**src/rtl/lzx_univ_shift_reg.sv**
```systemverilog
// Universal shift register with a counted burst mode (IDLE -> RUN -> DONE).
// Optional even-parity output PAR when LZX_USR_PARITY_EN is defined.
module lzx_univ_shift_reg #(
  parameter int unsigned WIDTH = 8,
  parameter int unsigned CNT_W = 4
) (
  input  logic             CLK,
  input  logic             MR,
  input  logic             CE,
  input  logic [2:0]       S,
  input  logic             DSR,
  input  logic             DSL,
  input  logic [WIDTH-1:0] D,
  input  logic [CNT_W-1:0] CNT,
  input  logic             START,
  output logic [WIDTH-1:0] Q,
  output logic             QSR,
  output logic             QSL,
  output logic             BUSY,
  output logic             DONE
`ifdef LZX_USR_PARITY_EN
  ,
  output logic             PAR
`endif
);

  typedef enum logic [1:0] {StIdle, StRun, StDone} state_e;

  state_e           state_q;
  logic [WIDTH-1:0] q_q;
  logic [CNT_W-1:0] cnt_q;
  logic [2:0]       mode_q;

  function automatic logic is_burst_mode(input logic [2:0] mode);
    return (mode == 3'b001) || (mode == 3'b010) || (mode == 3'b100) ||
           (mode == 3'b101) || (mode == 3'b110);
  endfunction

  function automatic logic [WIDTH-1:0] apply_op(input logic [2:0]       mode,
                                                input logic [WIDTH-1:0] q,
                                                input logic             dsr,
                                                input logic             dsl,
                                                input logic [WIDTH-1:0] d);
    logic [WIDTH-1:0] r;
    r = q;
    unique case (mode)
      3'b001:  r = {dsr, q[WIDTH-1:1]};
      3'b010:  r = {q[WIDTH-2:0], dsl};
      3'b011:  r = d;
      3'b100:  r = {q[0], q[WIDTH-1:1]};
      3'b101:  r = {q[WIDTH-2:0], q[WIDTH-1]};
      3'b110:  r = {q[WIDTH-1], q[WIDTH-1:1]};
      default: r = q;
    endcase
    return r;
  endfunction

  always_ff @(posedge CLK) begin
    if (MR) begin
      q_q     <= '0;
      state_q <= StIdle;
      cnt_q   <= '0;
      mode_q  <= '0;
    end else begin
      unique case (state_q)
        StIdle: begin
          if (CE) begin
            if (START && is_burst_mode(S)) begin
              // Latch edge only; Q is untouched until the first RUN edge.
              mode_q  <= S;
              cnt_q   <= CNT;
              state_q <= (CNT != '0) ? StRun : StDone;
            end else begin
              q_q <= apply_op(S, q_q, DSR, DSL, D);
            end
          end
        end
        StRun: begin
          if (CE) begin
            q_q   <= apply_op(mode_q, q_q, DSR, DSL, D);
            cnt_q <= cnt_q - CNT_W'(1);
            if (cnt_q == CNT_W'(1)) state_q <= StDone;
          end
        end
        StDone:  state_q <= StIdle;
        default: state_q <= StIdle;
      endcase
    end
  end

  assign Q    = q_q;
  assign QSR  = q_q[0];
  assign QSL  = q_q[WIDTH-1];
  assign BUSY = (state_q == StRun);
  assign DONE = (state_q == StDone);

`ifdef LZX_USR_PARITY_EN
  assign PAR = ^q_q;
`endif

endmodule

```
**config.mk**
```make
export PLATFORM = asap7
export DESIGN_NAME = lzx_univ_shift_reg
export DESIGN_NICKNAME = d
export VERILOG_FILES = /design/src/rtl/lzx_univ_shift_reg.sv
export SDC_FILE = /design/constraint.sdc
export NUM_CORES = 1
export LEC_CHECK = 0
export BUFFER_PORTS_ARGS = -buffer_cell BUFx2_ASAP7_75t_R
export CAP_MARGIN = 20
export CORE_UTILIZATION = 55
export CORNER = TC
export DETAILED_ROUTE_END_ITERATION = 6
export HOLD_SLACK_MARGIN = 12.0
export PLACE_DENSITY_LB_ADDON = 0.1
export SYNTH_ARGS = -nofsm -noshare
export SYNTH_HDL_FRONTEND = slang
export SYNTH_SLANG_ARGS = --single-unit
```
**constraint.sdc**
```tcl
# times in ps, capacitances in fF
create_clock -name CLK -period 340 [get_ports CLK]
set_input_delay 51 -clock CLK [delete_from_list [all_inputs] [get_ports CLK]]
set_output_delay 51 -clock CLK [all_outputs]
set_load 0.5 [all_outputs]
```
# Yosys cells after proc, flatten, opt, wreduce, memory -nomap -nowiden
# Index checks and enable logic that the tools add are counted.
# W data, S select, Z words.
[classes]
n_reduce_logical = 13
n_addsub = 1
eq_ne = 26
n_mux = 16
[ops]
columns = ["operator", "count"]
rows = [
  ["$pmux W8 S6", 2],
  ["$mux W8", 3],
  ["$eq A3 B3 Y1 const B", 6],
  ["$pmux W8 S2", 1],
  ["$eq A3 B2 Y1 const B", 4],
  ["$mux W4", 3],
  ["$ne A2 B2 Y1 const B", 6],
  ["$mux W2", 5],
  ["$pmux W4 S2", 1],
  ["$reduce_and A4 Y1", 2],
  ["$reduce_and A8 Y1", 1],
  ["$ne A7 B1 Y1 const B", 1],
  ["$ne A7 B6 Y1 const B", 1],
  ["$eq A3 B1 Y1 const B", 2],
  ["$ne A6 B1 Y1 const B", 1],
  ["$ne A6 B5 Y1 const B", 1],
  ["$reduce_and A6 Y1", 1],
  ["$eq A4 B1 Y1 const B", 1],
  ["$logic_or A1 B1 Y1", 4],
  ["$pmux W2 S2", 1],
  ["$reduce_bool A4 Y1", 1],
  ["$sub A4 B1 Y4 const B", 1],
  ["$reduce_and A3 Y1", 1],
  ["$eq A2 B1 Y1 const B", 1],
  ["other kinds (5)", 5],
]
[totals]
wordCells = 61
out_inout_bits = 12
ff_bits = 17
in_bits = 21

# Longest topological paths before layout
[depth]
depth_word = 9
ltp_mapped = 8
mapped_depth_nobuf = 6

# Worst setup path after synthesis
# No wires, ideal clock.
[synth_timing]
path_kind = "reg2reg"
from = "reg state_q[0]"
to = "reg q_q[4] (netlist: Q[4])"
setup_time_ps = 19.7
required_time_ps = 320.3
setup_slack_ps = 64.4
synth_period_minus_slack_ps = 275.6
stages_incl_launch_ff = 9
arrival_time_ps = 255.9
path_buffers = 2
cell_sequence = "DFFHQNx1 -> INVx2 -> NAND2x1 -> INVx1 -> AO221x1 -> BUFx6f -> BUFx12f -> AOI21x1 -> OA31x2"
[synth_via]
elab_chain_cells = 3
elab_cells_between_ends = 10
cone_classes = "eq/ne (6); mux (1); reduce/logical (3)"
[synth_rtl]
columns = ["item", "line", "source"]
rows = [
  ["from (decl)", "29", "state_e state_q;"],
  ["from (signal assigned)", "61", "state_q <= StIdle;"],
  ["from (signal assigned)", "72", "state_q <= (CNT != '0) ? StRun : StDone;"],
  ["from (signal assigned)", "82", "if (cnt_q == CNT_W'(1)) state_q <= StDone;"],
  ["$eq A2 B1 Y1 / $logic_not A2 Y1 (equally long branches)", "65", "unique case (state_q)"],
  ["$ne A7 B1 Y1 (no line) (tied with other cells)", "--", ""],
  ["$reduce_and A6 Y1 (no line)", "--", ""],
  ["to (signal assigned)", "74", "q_q <= apply_op(S, q_q, DSR, DSL, D);"],
  ["to (signal assigned)", "80", "q_q <= apply_op(mode_q, q_q, DSR, DSL, D);"],
  ["to (decl)", "30", "logic [WIDTH-1:0] q_q;"],
]
# Parallel ways exist; a longest one is shown, timed or not.
# A chain may end at the register's enable or synchronous reset.

# Worst setup path after layout
[layout_timing]
from = "reg mode_q[2]"
to = "reg q_q[2] (netlist: Q[2])"
[layout_via]
elab_chain_cells = 4
elab_cells_between_ends = 11
cone_classes = "eq/ne (7); mux (3); reduce/logical (1)"
[layout_rtl]
columns = ["item", "line", "source"]
rows = [
  ["from (decl)", "32", "logic [2:0] mode_q;"],
  ["from (signal assigned)", "63", "mode_q <= '0;"],
  ["from (signal assigned)", "70", "mode_q <= S;"],
  ["$eq A3 B3 Y1 (tied with other cells)", "46", "unique case (mode)"],
  ["$pmux W8 S6", "46", ""],
  ["$mux W8", "79", "if (CE) begin"],
  ["$pmux W8 S2", "65", ""],
]
# Parallel ways exist; a longest one is shown, timed or not. The select of a mux whose other input is x is not followed.

==> qor.yml <==
status:
  status: "completed"
sta:
  min_period_ps: 293
  relSlewSlack_pct: 77.4
  finalHoldViolations: 0
  setup_viol: 0
  tns_ps: 0
  skew_ps: 5.15
  slew_violations: 0
  tightest_slew_ps: 72.3
  min_period_over_period_pct: 86.2
  rsz0062_at_grt: "no"
  fmax_ghz: 3.41
floorplanning:
  core_area_um2: 45.9
  dieWidth_um: 8.85
  die_area_um2: 78.3
  die_y_um: 8.85
  fp-row-count: 25
  io_pins: 33
  start_util_pct: 56.2
synth:
  synth.distinct_cells: 32
  synth_top_area_cell: "DFFHQNx1"
  synth_simple_gate_area_share_pct: 29.3
  synth_fa_ha_area_share_pct: 0
  ys_seq_area_share_pct: 19.2
  yosysWarnings: 1
  syn_area_per_cell_um2: 0.116
  synth_comb_area_leader: "compound AO/OA/AOI/OAI gates"
  synth_top_area_share_pct: 19.2
  synthesis.nets: 243
  syn_area_um2: 25.8
  synthArstFlopShare_pct: 0
  yosys-top-cells-area: "DFFHQNx1, NAND2x1, AOI211x1"
  synth_flop_cell: "DFFHQNx1"
  synth_compound_area_share_pct: 37.7
  postSynthCellCount: 222
  synthXorXnorAreaFrac_pct: 0.621
  ys_ff_latch: 17
power_and_ir_drop:
  seqPwrFrac_pct: 41.6
  p_leak_nw: 22.6
  clock_power_share_pct: 18.4
  net-switching-power_mw: 0.0645
  combPwrFrac_pct: 40.0
  switching_share_pct: 36.7
  p_int_mw: 0.111
  ir_drop_mv: 1.35
  p_per_area_mw_per_mm2: 6170
setup_path:
  cp_max_fo: 14
  reg2reg_slack_ps: 47
  worstSetupPathType: "flip-flop to flip-flop"
  cp_slowest_cell: "DFFHQNx1"
  timing.rr.start: "mode_q[2]"
  cpMostUsedCell: "AO221x1"
  crit_path_start_kind: "flip-flop"
  crit_start: "mode_q[2]"
  crit_path_end_kind: "flip-flop"
  critPathMaxStageDelay_ps: 86
  reg2regPathDepth: 6
  worstPathArrival_ps: 326
  cp_data_required_time_ps: 373
  crit_chain: "INVx1 -> AO22x1 -> AO221x1 -> BUFx3 -> AO221x1 -> AOI21x1"
routing:
  dr.pass1.iters: 4
  vias: 2239
  drt_iter0_drc: 58
  wl_per_cell_um: 1.96
  remaining_drc_errors: 0
  wl_um: 578
  ant_nets: 0
  vias_per_cell: 7.59
final_layout:
  final_common_cell: "BUFx2"
  design_area_um2: 28.5
  multi_input_comb_area_um2: 17.5
  n_antenna_cell: 0
  drive_gt1_share_pct: 33.1
  fill_cells: 298
  syn_to_final_growth_pct: 10.4
  fin_nets: 267
  mostFrequentLayoutCells: "BUFx2, INVx1, NAND2x1, DFFHQNx1, AND3x1"
  seq_area_um2: 4.96
job:
  drv_cap: 0
clock_network:
  htreeDepth: 1
  clkLatencyLatePin_ps: 48
  clkSinkCount: 17
  cts_made_buffers: 3
  root_buffer: "BUFx2"
  cts_setup_buffers: 0
  cts_resized: 0
  cts_hold_buf: 0
  path_clk_slew_ps: 34
  cts_tree: "built"
  max-clock-path-buffers: 2
placed_design:
  portBuffers: 32
  dp_hpwl_um: 445
  placed_area_um2: 28.2
  place.gp.congestion: 0.505
global_routing:
  gr-total-overflow: 0
  grt_pass1_wl_um: 950
  track_usage_pct: 9.55
  grt_pass1_vias: 2039
  grt_max_degree: 17
min_path:
  holdCritPathClass: "input pin to flip-flop"
  hp-start: "CNT[2]"
  hold_depth: 3
state kept, by name, summed over array words and instances (netlist names):
name     flops
Q            8
cnt_q        4
mode_q       3
state_q      2
synthesized netlist by cell type, types with 3 or more instances:
cell,instances
NAND2x1,19
OAI21x1,4
OA21x2,6
AND2x2,9
INVx1,27
BUFx2,12
AOI21x1,7
OR3x1,3
OR2x2,3
OA211x2,11
OA31x2,4
AO32x1,6
AOI221x1,3
BUFx3,4
AND4x1,12
NOR2x1,8
OR4x1,9
DFFHQNx1,17
AO21x1,14
AOI211x1,8
AO221x1,5
AND3x1,15
through the flow:
step	total power [mW]	std cells	hold WS [ps]	setup WS [ps]	util, %
finish	0.176	295	32.2	47.0	62.1
floorplan	0.135	222	58.3	64.4	-
detailed placement	0.145	291	62.9	43.4	61.4
global route	0.181	295	33.9	32.9	62.1
global placement	0.145	291	62.8	45.7	61.4
CTS	0.175	295	32.1	47.2	62.1
final timing paths:
| path | end |
|---|---|
| worst max-delay path | Q[2] |
| worst min-delay path | cnt_q[2] |
| worst max register to register | Q[2] |
| worst min register to register | cnt_q[3] |
cells by family (layout without fill, tap and decap cells):
group | after synthesis | after routing
flops | 17 | 17
buf+inv | 49 | 72
simple gates | 81 | 81
compound gates | 74 | 74
xor+xnor | 1 | 1
routing by layer:
metal	routed length [um]	GRT usage, %	vias up	share of wire [%]
M1	-	-	858	-
M2	216	22.3	1182	37
M3	271	18.3	173	47
M4	70	2.72	26	12
M5	19	2.79	0	3.3
M6	0	0	0	0
M7	0	0	-	0
worst max-delay path: cells and delay by family, from the launching register on:
family	cells	cell delay [ps]
AO/OA/AOI/OAI	4	119
buffers and inverters	2	71
flip-flops	1	86
final cells by class:
class,instances,share of cell area [%]
clock buffers,4,1.02
inverters,28,4.35
multi-input cells,156,61.3
flip-flops and latches,17,17.4
well taps,50,5.12
repair buffers,40,10.8
power by group through the flow:
stage	sequential, mW	combinational [mW]	clock (mW)
after floorplan	0.0728	0.0623	0
after detailed placement	0.0755	0.0698	0
after global routing	0.0736	0.0735	0.0335
final	0.0731	0.0703	0.0324
after global placement	0.0756	0.0696	0
after CTS	0.0730	0.0699	0.0321
No activity file was read; power rests on OpenSTA's default activity.
